### src/rtl/seq_det_pkg.sv
// seq_det_pkg: shared FSM states and length-mask helper for the pattern detector
package seq_det_pkg;
   typedef enum logic [1:0] {ST_IDLE = 2'd0, ST_FILL = 2'd1, ST_RUN = 2'd2} state_t;
   function automatic logic [31:0] len_mask(input int unsigned len);
      return (len >= 32) ? '1 : (32'd1 << len) - 32'd1;
   endfunction
endpackage

### src/rtl/seq_match_counter.sv
// seq_match_counter: saturating event counter with priority clear
module seq_match_counter #(
   parameter int CNT_W = 8
) (
   input  logic             clock,
   input  logic             resetn,
   input  logic             inc,
   input  logic             clr,
   output logic [CNT_W-1:0] count
);
   always_ff @(posedge clock)
      if (!resetn || clr) count <= '0;
      else if (inc && count != '1) count <= count + 1'b1;
endmodule

### src/rtl/seq_pattern_detector.sv
// seq_pattern_detector: runtime-programmable serial bit-pattern detector with match counting
module seq_pattern_detector
   import seq_det_pkg::*;
#(
   parameter int MAX_LEN = 8,
   parameter int LEN_W   = 4,
   parameter int CNT_W   = 8
) (
   input  logic               clock,
   input  logic               resetn,
   input  logic               load,
   input  logic [MAX_LEN-1:0] pat_in,
   input  logic [LEN_W-1:0]   len_in,
   input  logic               overlap_in,
   input  logic               w,
   input  logic               w_valid,
   input  logic               clr_count,
   output logic               match,
   output logic               armed,
   output logic [LEN_W-1:0]   fill_level,
   output logic [CNT_W-1:0]   match_count,
   output logic               cfg_err
);
   state_t             state, state_n;
   logic [MAX_LEN-1:0] hist, hist_n, pat, pat_n, new_hist;
   logic [LEN_W-1:0]   len_r, len_n, fill_n, new_fill;
   logic               ovl, ovl_n, match_n, cfg_n, legal, accept, hit;

   assign legal    = len_in != '0 && len_in <= LEN_W'(MAX_LEN);
   assign accept   = state != ST_IDLE && w_valid && !load;
   assign new_hist = MAX_LEN'({hist, w});
   assign new_fill = (fill_level == len_r) ? fill_level : fill_level + 1'b1;
   // only the newest len bits take part in the comparison
   assign hit      = new_fill == len_r &&
                     ((32'(new_hist) ^ 32'(pat)) & len_mask(32'(len_r))) == '0;
   assign armed    = state != ST_IDLE;

   always_comb begin
      state_n = state;
      hist_n  = hist;
      fill_n  = fill_level;
      pat_n   = pat;
      len_n   = len_r;
      ovl_n   = ovl;
      cfg_n   = cfg_err;
      match_n = 1'b0;
      if (load) begin
         hist_n  = '0;
         fill_n  = '0;
         cfg_n   = !legal;
         state_n = legal ? ST_FILL : ST_IDLE;
         pat_n   = legal ? pat_in : pat;
         len_n   = legal ? len_in : len_r;
         ovl_n   = legal ? overlap_in : ovl;
      end else if (accept) begin
         match_n = hit;
         hist_n  = (hit && !ovl) ? '0 : new_hist;
         fill_n  = (hit && !ovl) ? '0 : new_fill;
         state_n = (!(hit && !ovl) && new_fill == len_r) ? ST_RUN : ST_FILL;
      end
   end

   always_ff @(posedge clock)
      if (!resetn) begin
         state      <= ST_IDLE;
         hist       <= '0;
         pat        <= '0;
         len_r      <= '0;
         ovl        <= 1'b0;
         fill_level <= '0;
         match      <= 1'b0;
         cfg_err    <= 1'b0;
      end else begin
         state      <= state_n;
         hist       <= hist_n;
         pat        <= pat_n;
         len_r      <= len_n;
         ovl        <= ovl_n;
         fill_level <= fill_n;
         match      <= match_n;
         cfg_err    <= cfg_n;
      end

   seq_match_counter #(.CNT_W(CNT_W)) u_cnt (
      .clock  (clock),
      .resetn (resetn),
      .inc    (match_n),
      .clr    (clr_count),
      .count  (match_count)
   );
endmodule

### config.mk
export PLATFORM = asap7
export DESIGN_NAME = seq_pattern_detector
export DESIGN_NICKNAME = d
export VERILOG_FILES = /design/src/rtl/seq_det_pkg.sv /design/src/rtl/seq_match_counter.sv /design/src/rtl/seq_pattern_detector.sv
export SDC_FILE = /design/constraint.sdc
export NUM_CORES = 1
export LEC_CHECK = 0
export ABC_AREA = 1
export BUFFER_PORTS_ARGS = -buffer_cell BUFx2_ASAP7_75t_R
export CAP_MARGIN = 20
export CORE_ASPECT_RATIO = 0.75
export CORE_UTILIZATION = 45
export CORNER = BC
export CTS_BUF_LIST = BUFx16f_ASAP7_75t_R
export DETAILED_ROUTE_END_ITERATION = 10
export GPL_TIMING_DRIVEN = 0
export PLACE_DENSITY = 0.66
export SYNTH_ARGS = -nofsm -noshare
export SYNTH_HDL_FRONTEND = slang
export SYNTH_SLANG_ARGS = --single-unit
export TNS_END_PERCENT = 5
### constraint.sdc
# times in ps, capacitances in fF
create_clock -name clock -period 450 [get_ports clock]
set_input_delay 90 -clock clock [delete_from_list [all_inputs] [get_ports clock]]
set_output_delay 90 -clock clock [all_outputs]
set_load 0.5 [all_outputs]
### asap7_excerpts/config.mk
# From asap7/config.mk (excerpt)
# The design's config.mk overrides what is set with ?=.
export DONT_USE_CELLS          = *x1p*_ASAP7* *xp*_ASAP7*
export DONT_USE_CELLS          += SDF* ICG*
export IO_PLACER_H             ?= M4
export IO_PLACER_V             ?= M5
export PLACE_DENSITY ?= 0.60
export MIN_ROUTING_LAYER       ?= M2
export MIN_CLK_ROUTING_LAYER   ?= M4
export MAX_ROUTING_LAYER       ?= M7
### asap7_excerpts/tech.lef
# From asap7/lef/asap7_tech_1x_201209.lef (excerpt)
LAYER M2
  TYPE ROUTING ;
  DIRECTION HORIZONTAL ;
  WIDTH 0.018 ;
  PITCH 0.045 0.036 ;
END M2
LAYER M3
  TYPE ROUTING ;
  DIRECTION VERTICAL ;
  PITCH 0.036 ;
  WIDTH 0.018 ;
END M3
LAYER M4
  TYPE ROUTING ;
  DIRECTION HORIZONTAL ;
  PITCH 0.048 ;
  WIDTH 0.024 ;
END M4
LAYER M5
  TYPE ROUTING ;
  DIRECTION VERTICAL ;
  PITCH 0.048 ;
  WIDTH 0.024 ;
END M5
LAYER M6
  TYPE ROUTING ;
  DIRECTION HORIZONTAL ;
  PITCH 0.064 ;
  WIDTH 0.032 ;
END M6
LAYER M7
  TYPE ROUTING ;
  DIRECTION VERTICAL ;
  PITCH 0.064 ;
  WIDTH 0.032 ;
  TYPE ROUTING ;
  DIRECTION VERTICAL ;
END M7
# From asap7/lef/asap7sc7p5t_28_R_1x_220121a.lef (excerpt)
SITE asap7sc7p5t
  CLASS CORE ;
  SIZE 0.054 BY 0.270 ;
END asap7sc7p5t
### asap7_excerpts/setRC.tcl
# From asap7/setRC.tcl (excerpt)
# kohm/um and fF/um, for estimates until the routed wires are extracted.
set_layer_rc -layer M2 -resistance 4.62311E-02 -capacitance 1.84542E-01
set_layer_rc -layer M3 -resistance 3.63251E-02 -capacitance 1.53955E-01
set_layer_rc -layer M4 -resistance 2.03083E-02 -capacitance 1.89434E-01
set_layer_rc -layer M5 -resistance 1.93005E-02 -capacitance 1.71593E-01
set_layer_rc -layer M6 -resistance 1.18619E-02 -capacitance 1.76146E-01
set_layer_rc -layer M7 -resistance 1.25311E-02 -capacitance 1.47030E-01
set_wire_rc -signal -resistance 3.23151E-02 -capacitance 1.73323E-01
set_wire_rc -clock -resistance 5.13971E-02 -capacitance 1.44549E-01
### asap7_excerpts/cells.lib
/* Parts of the Liberty data used for synthesis and timing (excerpt, values as in the source). It
   holds, for a selection of cell families, the type with the most total area after synthesis (run
   1). It also covers part of the worst setup path after synthesis (run 1). Some of that path's arcs
   have their delay table, with only the index points near the path's slews and loads. The other
   tables are samples, cut to their first index points. Units and nominal conditions, the same in
   each file, are given once. Other cells, attributes and tables are omitted. */
/* asap7/lib/NLDM/asap7sc7p5t_AO_RVT_FF_nldm_211120.lib.gz */
library (asap7sc7p5t_AO_RVT_FF_nldm_211120) {
  delay_model : table_lookup;
  capacitive_load_unit (1,ff);
  leakage_power_unit : "1pW";
  time_unit : "1ps";
  voltage_unit : "1V";
  nom_temperature : 0;
  nom_voltage : 0.77;
  operating_conditions (PVT_0P77V_0C) {
    process : 1;
    temperature : 0;
    voltage : 0.77;
  }
  lu_table_template (delay_template_7x7_x1) {
    variable_1 : input_net_transition;
    variable_2 : total_output_net_capacitance;
  }
  cell (AO21x2_ASAP7_75t_R) {
    area : 0.10206;
    pin (Y) {
      direction : output;
      function : "(A1 * A2) + (B)";
      max_capacitance : 92.16;
      timing () {
        related_pin : "A1";
        timing_sense : positive_unate;
        timing_type : combinational;
        cell_fall (delay_template_7x7_x1) {
          index_1 ("40, 80");
          index_2 ("2.88, 5.76");
          values ( \
            "29.7824, 33.9619", \
            "37.1322, 41.4537" \
          );
        }
      }
    }
    pin (A1) {
      direction : input;
      capacitance : 0.619635;
      rise_capacitance : 0.619635;
      fall_capacitance : 0.612907;
    }
    pin (A2) {
      direction : input;
      capacitance : 0.635558;
      rise_capacitance : 0.635482;
      fall_capacitance : 0.635558;
    }
    pin (B) {
      direction : input;
      capacitance : 0.635811;
      rise_capacitance : 0.628616;
      fall_capacitance : 0.635811;
    }
  }
  cell (AOI21x1_ASAP7_75t_R) {
    area : 0.11664;
    leakage_power () {
      value : 80.7926;
    }
    pin (Y) {
      direction : output;
      function : "(!A1 * !B) + (!A2 * !B)";
      max_capacitance : 23.04;
    }
    pin (A1) {
      direction : input;
      capacitance : 1.23979;
      rise_capacitance : 1.22328;
      fall_capacitance : 1.23979;
    }
    pin (A2) {
      direction : input;
      capacitance : 1.08977;
      rise_capacitance : 1.08884;
      fall_capacitance : 1.08977;
    }
    pin (B) {
      direction : input;
      capacitance : 1.24162;
      rise_capacitance : 1.24162;
      fall_capacitance : 1.23913;
    }
  }
}
/* asap7/lib/NLDM/asap7sc7p5t_INVBUF_RVT_FF_nldm_220122.lib.gz */
library (asap7sc7p5t_INVBUF_RVT_FF_nldm_211120) {
  lu_table_template (delay_template_7x7_x1) {
    variable_1 : input_net_transition;
    variable_2 : total_output_net_capacitance;
  }
  cell (BUFx2_ASAP7_75t_R) {
    area : 0.0729;
    pin (Y) {
      direction : output;
      function : "A";
      max_capacitance : 92.16;
      timing () {
        related_pin : "A";
        timing_sense : positive_unate;
        timing_type : combinational;
        cell_rise (delay_template_7x7_x1) {
          index_1 ("5, 10, 20");
          index_2 ("2.88, 5.76, 11.52");
          values ( \
            "15.1458, 19.2469, 27.0069", \
            "16.6819, 20.7855, 28.5441", \
            "19.4002, 23.4934, 31.2509" \
          );
        }
      }
    }
    pin (A) {
      direction : input;
      capacitance : 0.577042;
      rise_capacitance : 0.577042;
      fall_capacitance : 0.576706;
    }
  }
  cell (INVx2_ASAP7_75t_R) {
    area : 0.05832;
    pin (Y) {
      direction : output;
      function : "!A";
      max_capacitance : 92.16;
      timing () {
        related_pin : "A";
        timing_sense : negative_unate;
        timing_type : combinational;
        cell_rise (delay_template_7x7_x1) {
          index_1 ("20, 40");
          index_2 ("5.76, 11.52");
          values ( \
            "15.8389, 23.4689", \
            "21.1601, 30.3434" \
          );
        }
      }
    }
    pin (A) {
      direction : input;
      capacitance : 1.32045;
      rise_capacitance : 1.31949;
      fall_capacitance : 1.32045;
    }
  }
}
/* asap7/lib/NLDM/asap7sc7p5t_OA_RVT_FF_nldm_211120.lib.gz */
library (asap7sc7p5t_OA_RVT_FF_nldm_211120) {
  cell (OAI21x1_ASAP7_75t_R) {
    area : 0.11664;
    leakage_power () {
      value : 91.5746;
    }
    pin (Y) {
      direction : output;
      function : "(!A1 * !A2) + (!B)";
      max_capacitance : 46.08;
    }
    pin (A1) {
      direction : input;
      capacitance : 1.23921;
      rise_capacitance : 1.23921;
      fall_capacitance : 1.22492;
    }
    pin (A2) {
      direction : input;
      capacitance : 1.07892;
      rise_capacitance : 1.07761;
      fall_capacitance : 1.07892;
    }
    pin (B) {
      direction : input;
      capacitance : 1.37889;
      rise_capacitance : 1.37827;
      fall_capacitance : 1.37889;
    }
  }
}
/* asap7/lib/NLDM/asap7sc7p5t_SIMPLE_RVT_FF_nldm_211120.lib.gz */
library (asap7sc7p5t_SIMPLE_RVT_FF_nldm_250407) {
  lu_table_template (delay_template_7x7) {
    variable_1 : input_net_transition;
    variable_2 : total_output_net_capacitance;
  }
  power_lut_template (power_template_7x7) {
    variable_1 : input_transition_time;
    variable_2 : total_output_net_capacitance;
  }
  cell (NAND2x1_ASAP7_75t_R) {
    area : 0.08748;
    cell_leakage_power : 73.0228;
    leakage_power () {
      value : 73.0228;
    }
    pin (Y) {
      direction : output;
      function : "(!A) + (!B)";
      max_capacitance : 46.08;
      internal_power () {
        related_pin : "B";
        rise_power (power_template_7x7) {
          index_1 ("5, 10, 20");
          index_2 ("0.72, 1.44, 2.88");
          values ( \
            "0.258992, 0.283162, 0.305277", \
            "0.236216, 0.257186, 0.281577", \
            "0.228164, 0.240709, 0.257539" \
          );
        }
      }
    }
    pin (A) {
      direction : input;
      capacitance : 1.07898;
      rise_capacitance : 1.07898;
      fall_capacitance : 1.04531;
    }
    pin (B) {
      direction : input;
      capacitance : 1.08055;
      rise_capacitance : 1.07894;
      fall_capacitance : 1.08055;
    }
  }
  cell (NOR3x2_ASAP7_75t_R) {
    area : 0.2916;
    pin (Y) {
      direction : output;
      function : "(!A * !B * !C)";
      max_capacitance : 92.16;
      timing () {
        related_pin : "C";
        timing_sense : negative_unate;
        timing_type : combinational;
        cell_fall (delay_template_7x7) {
          index_1 ("10, 20, 40, 80");
          index_2 ("11.52, 23.04, 46.08");
          values ( \
            "23.6663, 37.3771, 64.5186", \
            "26.8468, 40.5748, 67.7164", \
            "33.2368, 47.0577, 74.1546", \
            "43.4611, 59.6897, 87.2028" \
          );
        }
      }
    }
    pin (A) {
      direction : input;
      capacitance : 2.90047;
      rise_capacitance : 2.90047;
      fall_capacitance : 2.88995;
    }
    pin (B) {
      direction : input;
      capacitance : 2.83544;
      rise_capacitance : 2.73629;
      fall_capacitance : 2.83544;
    }
    pin (C) {
      direction : input;
      capacitance : 2.63188;
      rise_capacitance : 2.52492;
      fall_capacitance : 2.63188;
    }
  }
  cell (XOR2x2_ASAP7_75t_R) {
    area : 0.16038;
    cell_leakage_power : 157.72;
    leakage_power () {
      value : 157.72;
    }
    pin (Y) {
      direction : output;
      function : "(A * !B) + (!A * B)";
      max_capacitance : 92.16;
    }
    pin (A) {
      direction : input;
      capacitance : 0.995826;
      rise_capacitance : 0.918719;
      fall_capacitance : 0.995826;
    }
    pin (B) {
      direction : input;
      capacitance : 1.08174;
      rise_capacitance : 1.08174;
      fall_capacitance : 1.0752;
    }
  }
}
/* asap7/lib/NLDM/asap7sc7p5t_SEQ_RVT_FF_nldm_220123.lib */
library (asap7sc7p5t_SEQ_RVT_FF_nldm_220123) {
  power_lut_template (passive_power_template_7x1) {
    variable_1 : input_transition_time;
  }
  cell (DFFHQNx1_ASAP7_75t_R) {
    area : 0.2916;
    leakage_power () {
      value : 150.698;
    }
    pin (QN) {
      direction : output;
      function : "IQN";
      max_capacitance : 46.08;
    }
    pin (CLK) {
      direction : input;
      capacitance : 0.52201;
      rise_capacitance : 0.517449;
      fall_capacitance : 0.52201;
      internal_power () {
        when : "(!D * !QN)";
        fall_power (passive_power_template_7x1) {
          index_1 ("5, 10");
          values ( \
            "0.729938, 0.724046" \
          );
        }
      }
    }
    pin (D) {
      direction : input;
      capacitance : 0.62135;
      rise_capacitance : 0.62135;
      fall_capacitance : 0.619256;
    }
    ff (IQN,IQNN) {
      clocked_on : "CLK";
      next_state : "!D";
    }
  }
}
Yosys cells after proc, flatten, opt, wreduce, memory -nomap -nowiden
Index checks and enable logic that the tools add are counted.
{ "word_totals": {"out_inout_bits": 15, "memories": 0, "rom_bits": 0, "reg_bits": 36, "elab_cells": 48, "latch_bits": 0, "ram_bits": 0, "input_bits": 19} }
{ "classes": {"n_addsub": 3, "multipliers": 0, "shift": 1, "muxes": 9, "n_reduce_logical": 19, "order_cmp": 1, "n_eq_ne": 3, "div_mod_pow": 0, "n_bitwise": 3} }
{ "ops": {"columns": ["op", "count"], "rows": [
  ["8-bit by 32-bit bitwise AND with 32-bit output", 1],
  ["32-bit logical NOT", 1],
  ["1-bit by 4-bit << shifter with 32-bit output (first input constant)", 1],
  ["32-bit by 1-bit subtractor with 32-bit output (second input constant)", 1],
  ["8-bit by 1-bit adder with 8-bit output (second input constant)", 1],
  ["4-bit equality test", 2],
  ["4-bit two-way mux", 2],
  ["8-bit != test (second input constant)", 1],
  ["8-bit XOR", 1],
  ["1-bit logical AND", 7],
  ["7-bit two-way mux", 1],
  ["2-bit two-way mux", 3],
  ["1-bit logical NOT", 5],
  ["4-bit by 1-bit adder with 4-bit output (second input constant)", 1],
  ["4-bit less-or-equal comparator (second input constant)", 1],
  ["2-bit nonzero test", 2],
  ["4-bit nonzero test", 1],
  ["1-bit two-way mux", 3],
  ["2-bit AND reduction", 1],
  ["2-bit OR reduction", 1],
  ["1-bit logical OR", 1],
  ["1-bit NOT", 1]
]} }

Depth between registers and ports, before layout
Gate-level depths: netlist (run 1).
{ "depth": {"depth_word": 11, "mapped_depth": 12, "ltp_nobuf": 12} }

By module
A second synthesis (run 1) with hierarchy kept.
{ "hier_totals": {"cells_unflattened": 268, "area_unflattened_um2": 33.855} }
{ "by_module_without_submodules": {"columns": ["mod", "instances", "seq_area_each_um2", "cells_per_inst", "area_each_um2"], "rows": [
  ["seq_pattern_detector", 1, 8.165, 207, 26.550],
  ["seq_match_counter", 1, 2.333, 61, 7.305]
]} }

Least setup slack after synthesis (run 1)
Ideal clock, no wire load.
{ "synth_path": {"kind": "input to register", "start": "in load", "end": "reg fill_level[1]", "t_arrival_ps": 228.0, "setup_time_ps": 15.4, "n_path_buf": 1, "stages": 6, "path_slack_ps": 206.7, "t_required_ps": 434.6, "cell_sequence": "BUFx2 -> NOR2x1 -> INVx2 -> NOR3x2 -> AO21x2 -> NOR2x1"} }
{ "synth_via": {"elab_chain_len": 2, "word_cells_on_any_way": 3, "cone_classes": "reduce/logical (3)"} }
{ "synth_rtl": {"columns": ["element", "line", "source"], "rows": [
  ["from (decl)", "seq_pattern_detector.sv:11", "input logic load,"],
  ["1-bit logical NOT", "seq_pattern_detector.sv:30", "assign accept = state != ST_IDLE && w_valid && !load;"],
  ["1-bit logical AND", "seq_pattern_detector.sv:30", null],
  ["to (signal assigned)", "seq_pattern_detector.sv:79", "fill_level <= fill_n;"],
  ["to (decl)", "seq_pattern_detector.sv:20", "output logic [LEN_W-1:0] fill_level,"]
]} }
Several ways; a longest one is shown, not always the timed one.
A chain may end at the register's enable or synchronous reset.

Worst setup path after layout (run 1)
{ "layout_path": {"start": "reg len_r[1]", "end": "reg fill_level[1]"} }
{ "layout_via": {"elab_chain_len": 7, "word_cells_on_any_way": 10, "cone_classes": "add/sub (1); eq/ne (2); shift (1); mux (2); bitwise (1); reduce/logical (3)"} }
{ "layout_rtl": {"columns": ["element", "line", "source"], "rows": [
  ["from (decl)", "seq_pattern_detector.sv:26", "logic [LEN_W-1:0] len_r, len_n, fill_n, new_fill;"],
  ["from (signal assigned)", "seq_pattern_detector.sv:77", "len_r <= len_n;"],
  ["1-bit by 4-bit << shifter with 32-bit output", "seq_det_pkg.sv:5", "return (len >= 32) ? '1 : (32'd1 << len) - 32'd1;"],
  ["32-bit by 1-bit subtractor with 32-bit output", "seq_det_pkg.sv:5", null],
  ["8-bit by 32-bit bitwise AND with 32-bit output", "seq_pattern_detector.sv:35", "((32'(new_hist) ^ 32'(pat)) & len_mask(32'(len_r))) == '0;"],
  ["32-bit logical NOT", "seq_pattern_detector.sv:35", null],
  ["1-bit logical AND", "seq_pattern_detector.sv:34", "assign hit = new_fill == len_r &&"],
  ["1-bit logical AND", "seq_pattern_detector.sv:58", "fill_n = (hit && !ovl) ? '0 : new_fill;"],
  ["4-bit two-way mux (*)", "seq_pattern_detector.sv:58", null]
]} }
Mark *: on every way between the ends. The rest lies on a longest branch, timed or not.

Cells and area after synthesis (run 1), for the excerpt's cell types
{ "synth_cell_usage": {"columns": ["cell_type", "count", "total_area_um2"], "rows": [
  ["DFFHQNx1", 36, 10.498],
  ["NAND2x1", 37, 3.237],
  ["AOI21x1", 22, 2.566],
  ["OAI21x1", 21, 2.449],
  ["XOR2x2", 13, 2.085],
  ["NOR3x2", 2, 0.583],
  ["BUFx2", 6, 0.437],
  ["INVx2", 6, 0.350],
  ["AO21x2", 1, 0.102],
  ["types not in the excerpt (21)", 130, 12.918],
  ["all cells", 274, 35.225]
]} }

Cell delays on the worst setup path before layout (run 1)
Ideal clock, no wire load.
{ "synth_launch": {"kind": "input to register", "port_arrival_ps": 90.0} }
{ "synth_arcs": {"columns": ["cell_type", "arc", "edge_in_out", "input_slew_ps", "fanout", "load_cap_fF", "cell_delay_ps"], "rows": [
  ["BUFx2", "A to Y", "rise to rise", 0.0, 6, 5.21, 16.9],
  ["NOR2x1", "A to Y", "rise to fall", 18.4, 4, 5.46, 22.5],
  ["INVx2", "A to Y", "fall to rise", 32.2, 9, 11.16, 27.1],
  ["NOR3x2", "C to Y", "rise to fall", 38.5, 9, 11.65, 32.9],
  ["AO21x2", "A1 to Y", "fall to fall", 42.5, 3, 3.31, 30.9],
  ["NOR2x1", "B to Y", "fall to rise", 13.5, 1, 0.62, 7.6]
]} }
{ "synth_path_end": {"t_arrival_ps": 228.0, "t_required_ps": 434.6, "path_slack_ps": 206.7} }

==> metrics, run 1 <==
ranking of synthesized cells by instance count=37 x NAND2x1, 36 x DFFHQNx1, 34 x INVx1; crit-path cells=XOR2x1 > NOR2x1 > AOI21x1 > NAND3x2 > NAND3x2 > NOR3x2 > AO21x2 > NOR2x1; Max Fanout on Critical Path=9; Syn Nets=293; peak supply drop=4.06 mV; Post-CTS Hold Buffers=0; Synth cell types=30; R2R setup slack=216 ps; M3 WL=248 um; final worst slack=216 ps; mapped cell area=35.2 sq um; predominant post-synthesis flop cell=DFFHQNx1; number of global-route vias before repair=2171; Fin. Hold Viols=0; FF-to-FF Start=len_r[1]; Crit. Startpoint=len_r[1]; crit start category=register; clock share of power=0.516; Routability Congestion=0.513; synthesis-to-finish area growth=17.9%; measured slew at the worst slew-check pin=83.9 ps; M2 wire length=282 um; CTS buffer count=5; Setup TNS=0 ps; worst min-delay path class=register to register; FILL cells=399; CORE AREA=76.7 sq um; grt ovf=0; Final Cell Area=41.5 sq um; FP Rows=28; CP Capture Type=register; DR pass1 iterations=3; skew final=2.74 ps; CTS tree=done; Final Max Tran Viols=0; die height=9.66 um; # port buffers=32; Crit path arrival time=256 ps; Detailed Route WL=590 um; Final Setup Violations=0; Worst path max stage delay=54 ps; full die area=118 sq um; min-delay src=u_cnt.count[7]; worst hold slack=45.9 ps; share of cells above drive strength 1=0.373; GRT Total Usage=0.0668; largest area contributor in the synthesized netlist=DFFHQNx1; Post-Syn Instances=274; Cell Pwr Density=9450 nW/um^2; IO Count=34; Rel. slew slack=0.738; first-pass GRT wire length=1.00 mm; register area share after synthesis=0.298; Max Cap Viol=0; Synth async-reset ratio=0; outcome=complete, no violations; top-count cell post-synth=NAND2x1; Post-CTS Setup Inserts=0; die width=12.2 um; dpl ws=186 ps; hpwl dp=466 um; switch share=0.252; Worst-path clk slew=9 ps; WS Path Type=register to register; placed cell area=39.2 sq um; post-DR vias/cell=6.21; Flop pwr share=0.332; Yosys reg bits=36; Tcrit/Tclk final=0.521; Max Root-Sink Buffers=2; Critical-path top delay cell=DFFHQNx1; Clock Latency Late Sink=33 ps; Nets=332; Comb power frac=0.153; Cell Int Power=0.294 mW; Psw=0.0988 mW; area share of the largest cell type after synthesis=0.298; fin crit period=234 ps; top cells by area, synth=DFFHQNx1 30%, NAND2x1 9.2%, AOI21x1 7.3%; DRC viols=0; Pwr Total=0.392 mW; top sig layer=M5; Lkg Pwr=27.6 nW; YS warnings=1; antenna viol nets, final=0; largest net degree at the start of global routing=14; Post-CTS Resized=0; Mapped Avg Cell Area=0.129 sq um; f_max=4270 MHz; routed wl M4=39 um; Initial Util=0.459; Root Buffer=BUFx16f; CP required=472 ps; CTS H-tree depth=2; Antenna diodes=0; Sink Count=36; detailed-route via count=2299; RSZ-0062 raised after global routing=no; number of DRC markers in iteration 0=69; WL/cell=1.59 um
-- routing by layer --
layer  GRT usage  vias to the layer above
M6             0                        0
M3         0.116                       96
M7             0                        -
M1             -                      933
M5        0.0203                        0
M2         0.170                     1249
M4        0.0203                       21
-- area by class of cell --
| class | count | area, sq um | share of cell area |
|---|---|---|---|
| Inverter | 40 | 1.84 | 0.0442 |
| Timing Repair Buffer | 32 | 2.33 | 0.0562 |
| Clock inverter | 1 | 0.102 | 0.00246 |
| Sequential cell | 36 | 10.5 | 0.253 |
| Tap cell | 56 | 1.63 | 0.0393 |
| Clock buffer | 7 | 2.25 | 0.0541 |
| Multi-Input combinational cell | 187 | 21.8 | 0.524 |
| Buffer | 11 | 1.11 | 0.0267 |
-- flip-flops by register name, summed over array words and instances (netlist names) --
| name | count |
|---|---|
| ovl | 1 |
| hist | 7 |
| state | 2 |
| match | 1 |
| len_r | 4 |
| u_cnt.count | 8 |
| cfg_err | 1 |
| fill_level | 4 |
| pat | 8 |
-- worst max-delay path: cells and delay by family (launching register included) --
family,cells,cell delay [ps]
XOR/XNOR,1,32
flip-flops,1,54
AO/OA/AOI/OAI,2,55
AND/OR/NAND/NOR,5,80
-- power groups by stage --
| stage | sequential (mW) | clock [mW] | combinational, mW |
|---|---|---|---|
| global route | 0.130 | 0.207 | 0.0626 |
| global placement | 0.133 | 0 | 0.0597 |
| detailed placement | 0.133 | 0 | 0.0598 |
| finish | 0.130 | 0.202 | 0.0598 |
| CTS | 0.130 | 0.204 | 0.0601 |
| floorplan | 0.133 | 0 | 0.0506 |
-- per-stage QoR --
step / instances / util
6_report: 370 / 0.541
5_1_grt: 370 / 0.541
4_1_cts: 370 / 0.541
3_5_place_dp: 362 / 0.511
3_3_place_gp: 362 / 0.511
2_1_floorplan: 274 / -
-- cell usage in the layout (no fill, tap or decap), drive strengths merged --
cell and count:
OR3 1, OR4 1, NOR3 5, OR2 3
OA211 10, NAND2 38, BUF 50, NOR2 23
OAI21 21, OAI22 1, AND2 12, AOI21 22
INV 41, OA21 8, AND3 4, XOR2 16
NAND3 10, AO21 5, XNOR2 7, DFFHQN 36
-- final timing paths --
path                                  endpoint  depth (start not counted)
worst max register to register   fill_level[1]                          8
worst max-delay path             fill_level[1]                          8
worst min-delay path            u_cnt.count[7]                          3
worst min register to register  u_cnt.count[7]                          3
-- cell families (layout without fill, tap and decap cells) --
kind of cell | Yosys count | after routing | share of synthesized area
and+or+nand+nor | 97 | 97 | 0.296
AOI/OAI and AO/OA | 67 | 67 | 0.216
buffers and inverters | 51 | 91 | 0.0836
DFF | 36 | 36 | 0.298
xor gates and xnor gates | 23 | 23 | 0.107
Power figures use the tool's default switching activity.
==> run 2: changes to the inputs <==
Settings changed: ABC_AREA 1 to 0, PLACE_DENSITY 0.66 to 0.67.
Clock period 450 ps to 230 ps, I/O delays scaled along.
==> run 2 against run 1 <==
Net effect:
- die area is 16% lower
- synthesized cell count is 20% lower
- utilization is 1.1 points higher
- sequential share of layout area is 5.7 points higher
- clock skew is 0.58 ps lower
- worst setup slack worse by 210 ps
- synthesized area is 20% lower
- total power is 68% higher
- worst hold slack worse by 11 ps
- critical path depth is 1 lower
- highest routed layer unchanged
==> metrics, run 2 <==
Post-CTS Resized=0 (unchanged); R2R setup slack=5 ps (-210 ps); top cells by area, synth=DFFHQNx1 37%, AND3x1 6.2%, OA211x2 5.8%; Rel. slew slack=0.844 (+0.106); detailed-route via count=2069 (-10%); Mapped Avg Cell Area=0.130 sq um (+0.82%); Crit path arrival time=247 ps (-10 ps); Routability Congestion=0.550 (+7.2%); share of cells above drive strength 1=0.376 (+0.00336); first-pass GRT wire length=860 um (-14%); die width=11.1 um (-8.7%); post-DR vias/cell=6.72 (+8.1%); top-count cell post-synth=DFFHQNx1; worst hold slack=34.7 ps (-11.2 ps); CTS buffer count=5 (unchanged); Max Fanout on Critical Path=10 (+1); Largest regs=pat x8, u_cnt.count x8, hist x7; CP required=252 ps (-220 ps); GRT Total Usage=0.0690 (+0.00214); DR pass1 iterations=4 (+1); Detailed Route WL=525 um (-11%); FP Rows=25 (-11%); Yosys reg bits=36 (unchanged); measured slew at the worst slew-check pin=49.9 ps (-34.0 ps); Final Instance Count excl. Fillers=308 (-17%); most frequent cells in the layout=39 x BUFx2, 36 x DFFHQNx1, 29 x INVx1; Post-Syn Instances=218 (-20%); antenna viol nets, final=0 (unchanged); crit start category=register; Antenna diodes=0 (unchanged); Cell Pwr Density=19500 nW/um^2 (+110%); WS Path Type=register to register; hold depth=2 (-1); area share of the largest cell type after synthesis=0.372 (+0.0735); DRC viols=0 (unchanged); f_max=4450 MHz (+4.3%); FF-to-FF Start=len_r[1]; commonest non-fill, non-tap cell in the layout=BUFx2; Final Setup Violations=0 (unchanged); # port buffers=31 (-3.1%); mapped cell area=28.3 sq um (-20%); CTS H-tree depth=2 (unchanged); Fin. Hold Viols=0 (unchanged); ranking of synthesized cells by instance count=36 x DFFHQNx1, 28 x INVx1, 20 x AND3x1; YS warnings=1 (unchanged); reg2reg path depth=7 (-1); skew final=2.16 ps (-0.582 ps); predominant post-synthesis flop cell=DFFHQNx1; CTS tree=done; min-delay src=pat_in[3]; Synth async-reset ratio=0 (unchanged); Final Max Tran Viols=0 (unchanged); largest net degree at the start of global routing=12 (-2); peak supply drop=7.27 mV (+79%); Root Buffer=BUFx16f; synthesis-to-finish area growth=19.8%; full die area=98.8 sq um (-16%); Syn Nets=237 (-19%); worst min-delay path class=primary input to register; register area share after synthesis=0.372 (+0.0735); Initial Util=0.461 (+0.00246); Max Cap Viol=0 (unchanged); Sink Count=36 (unchanged); Synth cell types=30 (unchanged); grt ovf=0 (unchanged); outcome=complete, no violations; Clock Latency Late Sink=32 ps (about the same); Worst-path clk slew=9 ps (about the same); number of DRC markers in iteration 0=33 (-52%); hpwl dp=404 um (-13%); number of global-route vias before repair=1997 (-8.0%); Placed Cells=299 (-17%); CORE AREA=61.2 sq um (-20%); CP Capture Type=register; IO Count=34 (unchanged); Tcrit/Tclk final=0.977 (+0.457); FILL cells=335 (-16%); Reg2Reg Capture Point=u_cnt.count[6]; Max Root-Sink Buffers=2 (unchanged); Nets=276 (-17%); WL/cell=1.70 um (+6.9%); hold endpoint=pat[3]; RSZ-0062 raised after global routing=no; Lkg Pwr=22.3 nW (-19%); fin crit period=225 ps (-9.56 ps); die height=8.86 um (-8.3%); largest area contributor in the synthesized netlist=DFFHQNx1
==> run 2: changes by cell type after synthesis, sizes merged, moves of 5 or more <==
cell / before / now
OR3: 1 / 7
AO21: 5 / 14
NAND3: 10 / 5
NOR2: 23 / 3
NOR3: 5 / 0
AO32: 0 / 10
INV: 40 / 28
AOI21: 22 / 3
XOR2: 16 / 5
AND4: 0 / 5
AND3: 4 / 23
OAI21: 21 / 4
NAND2: 38 / 17
==> run 2: cells by family after synthesis <==
family                    count (synthesis)  share of synthesized area
buffers and inverters                    39                     0.0784
DFF                                      36                      0.372
AOI/OAI and AO/OA                        54                      0.215
xor gates and xnor gates                 13                     0.0738
and+or+nand+nor                          76                      0.261
==> run 2: final cells by class <==
cell class	instances	area, sq um	area share
tap	50	1.46	0.0431
multi-input combinational	143	15.5	0.459
clock inverter	3	0.175	0.00517
buffer	11	0.991	0.0293
sequential	36	10.5	0.310
timing repair buffer	32	2.35	0.0694
clock buffer	5	1.60	0.0474
inverter	28	1.22	0.0362
==> run 2: worst max path at each step <==
stage / end / from / slack [ps]
floorplan: u_cnt.count[4] / len_r[3] / 7
global placement: u_cnt.count[6] / len_r[3] / -4
detailed placement: u_cnt.count[6] / len_r[1] / -4
CTS: u_cnt.count[6] / len_r[1] / 7
global route: u_cnt.count[6] / len_r[1] / 2
finish: u_cnt.count[6] / len_r[1] / 5
==> run 2: power by group <==
part | total [mW] | internal [mW] | switching (mW)
Clock | 0.304 | 0.202 | 0.102
Sequential | 0.256 | 0.249 | 0.00685
Combinational | 0.0996 | 0.0489 | 0.0507
Total | 0.660 | 0.500 | 0.160
==> run 2: stage by stage <==
stage	setup TNS (ps)	power [mW]	utilization	setup WS (ps)	area, sq um
5_1_grt	0	0.674	0.553	2.01	33.8
3_5_place_dp	-26.2	0.359	0.522	-3.82	32.0
6_report	0	0.660	0.553	5.20	33.8
4_1_cts	0	0.662	0.553	7.05	33.8
2_1_floorplan	0	0.341	-	7.07	28.3
3_3_place_gp	-27.5	0.358	0.522	-4.27	32.0
==> run 2: timing repair <==
item	in CTS	in global routing
hold buffers	0	0
setup endpoints to repair	3	0
setup buffers	1	0
==> run 2: per-layer routing <==
metal  GRT usage  vias up  routed length, um
M1             -      848                  -
M4        0.0250       29                 43
M3         0.125      103                232
M7             0        -                  0
M2         0.159     1089                222
M6             0        0                  0
M5        0.0283        0                 27
==> run 2: worst max-delay path, cell delays in order, from the launching register on <==
cell	delay (ps)
DFFHQNx1	51
XOR2x2	27
OR4x2	35
AND2x4	17
AOI211x1	24
BUFx6f	23
AO21x1	14
AND3x2	20
==> run 3: changes to the inputs <==
Settings changed: CORE_MARGIN set to 0.75, CORE_UTILIZATION 45 to 53, PLACE_DENSITY 0.67 to 0.77.
==> run 3 against run 2 <==
Net effect:
- via count rose by 2.7%
- highest routed layer unchanged
- clock power barely moved
- total power rose by 0.43%
- worst setup slack improved by 1.3 ps
- largest cell class unchanged
- register-to-register slack barely moved
- clock-buffer cell count did not move
- wire length rose by 0.76%
- first-iteration DRC count rose by 12%
- combinational power barely moved
- maximum frequency rose by 0.60%
- largest power group unchanged
- clock skew barely moved
- cell area barely moved
==> metrics, run 3 (synthesis gave the netlist of run 2 again) <==
outcome=complete, no violations; Largest regs=pat x8, u_cnt.count x8, hist x7; GRT Total Usage=0.0866 (+0.0176); share of cells above drive strength 1=0.378 (+0.00241); CTS tree=done; Cell Pwr Density=19600 nW/um^2 (+0.51%); Rel. slew slack=0.840 (-0.00414); hpwl dp=385 um (-4.7%); antenna viol nets, final=0 (unchanged); crit start category=register; peak supply drop=7.72 mV (+6.1%); Nets=277 (+0.36%); synthesis-to-finish area growth=19.7% (about the same); skew final=2.17 ps (+0.0101 ps); Sink Count=36 (unchanged); IO Count=34 (unchanged); DRC viols=0 (unchanged); Final Setup Violations=0 (unchanged); largest net degree at the start of global routing=12 (unchanged); die width=9.93 um (-11%); placed cell area=31.9 sq um (-0.36%); Tcrit/Tclk final=0.972 (-0.00581); CTS buffer count=5 (unchanged); min-delay src=pat_in[3]; WS Path Type=register to register; post-DR vias/cell=6.97 (+3.7%); die height=7.82 um (-12%); grt ovf=0 (unchanged); Lkg Pwr=22.3 nW (+0.35%); most frequent cells in the layout=39 x BUFx2, 36 x DFFHQNx1, 29 x INVx1; Pwr Total=0.662 mW (+0.43%); DR pass1 iterations=4 (unchanged); Fin. Hold Viols=0 (unchanged); first-pass GRT wire length=842 um (-2.1%); Crit. Startpoint=len_r[2]; fin crit period=223 ps (-1.34 ps); number of global-route vias before repair=2002 (+0.25%); Critical-path top delay cell=DFFHQNx1; Core Util, Final=0.646 (+0.0937); worst min-delay path class=primary input to register; measured slew at the worst slew-check pin=51.2 ps (+1.32 ps); FP Rows=23 (-8.0%); Max Fanout on Critical Path=10 (unchanged); commonest non-fill, non-tap cell in the layout=BUFx2; Routability Congestion=0.548 (-0.35%); CORE AREA=52.3 sq um (-15%); Final Cell Area=33.8 sq um (about the same); Crit path arrival time=246 ps (about the same); Antenna diodes=0 (unchanged); number of DRC markers in iteration 0=37 (+12%); Root Buffer=BUFx16f; full die area=77.7 sq um (-21%); Max Root-Sink Buffers=2 (unchanged); detailed-route via count=2125 (+2.7%); CP required=252 ps (about the same); Detailed Route WL=529 um (+0.76%); Initial Util=0.540 (+0.0787); FF-to-FF Start=len_r[2]; f_max=4470 MHz (+0.60%); Max Cap Viol=0 (unchanged); WL/cell=1.73 um (+1.8%); Worst-path clk slew=9 ps (about the same); Final Max Tran Viols=0 (unchanged); CP Capture Type=register; CTS H-tree depth=2 (unchanged); # port buffers=31 (unchanged); Clock Latency Late Sink=32 ps (about the same); crit-path cells=BUFx4f > XOR2x2 > OR4x2 > AND2x4 > AOI211x1 > BUFx6f > AO21x1 > AND3x2; Worst path max stage delay=36 ps (-14 ps)
## run 3: cell count changes in the layout (fill, tap and decap cells not counted), sizes merged
| cell | before | now |
|---|---|---|
| BUF | 48 | 49 |
## run 3: layout make-up
type / count / area, sq um
inverters: 28 / 1.22
clock inverters: 3 / 0.175
repair buffers: 33 / 2.43
well taps: 46 / 1.34
plain buffers: 11 / 0.991
clock buffers: 5 / 1.60
flip-flops and latches: 36 / 10.5
fillers: 282 / 18.5
multi-input cells: 143 / 15.5
## run 3: path summary, 6_finish.rpt
path                            cells past startpoint             end  slack [ps]
worst max-delay path                                8  u_cnt.count[6]           7
worst min-delay path                                2          pat[3]          35
worst max register to register                      8  u_cnt.count[6]           7
worst min register to register                      1  u_cnt.count[5]          40
## run 3: power by group
group / total, mW / internal (mW) / switching, mW
registers: 0.256 / 0.249 / 0.00688
logic: 0.102 / 0.0502 / 0.0513
clock network: 0.305 / 0.202 / 0.103
total: 0.662 / 0.501 / 0.161
## run 3: metrics by stage
step | cells | setup WS (ps) | TNS, ps | hold slack (ps)
final | 305 | 6.53 | 0 | 34.8
after global routing | 305 | -0.0367 | -0.0367 | 34.6
after CTS | 303 | 0.287 | 0 | 34.4
after detailed placement | 295 | -3.60 | -11.3 | 39.6
after global placement | 295 | -4.13 | -20.9 | 38.9
after floorplan | 218 | 7.07 | 0 | 37.0
## run 3: worst max-delay path: cells and delay by family, from the launching register on
kind	cells	cell delay, ps
AOI/OAI and AO/OA	2	38
xor gates and xnor gates	1	22
buffers and inverters	2	41
DFF	1	36
and+or+nand+nor	3	72
## run 3: layer usage
| layer | vias to the layer above | track usage | routed length (um) |
|---|---|---|---|
| M3 | 123 | 0.159 | 247 |
| M6 | 0 | 0 | 0 |
| M4 | 30 | 0.0277 | 46 |
| M2 | 1122 | 0.204 | 214 |
| M5 | 0 | 0.0316 | 21 |
| M1 | 850 | - | - |
| M7 | - | 0 | 0 |
## run 3: what timing repair did
item | in CTS | in global routing
endpoints found under the hold margin | 0 | 0
gates resized for setup | 0 | 0
hold buffers | 0 | 0
setup buffers | 0 | 2
endpoints found under the setup margin | 0 | 11
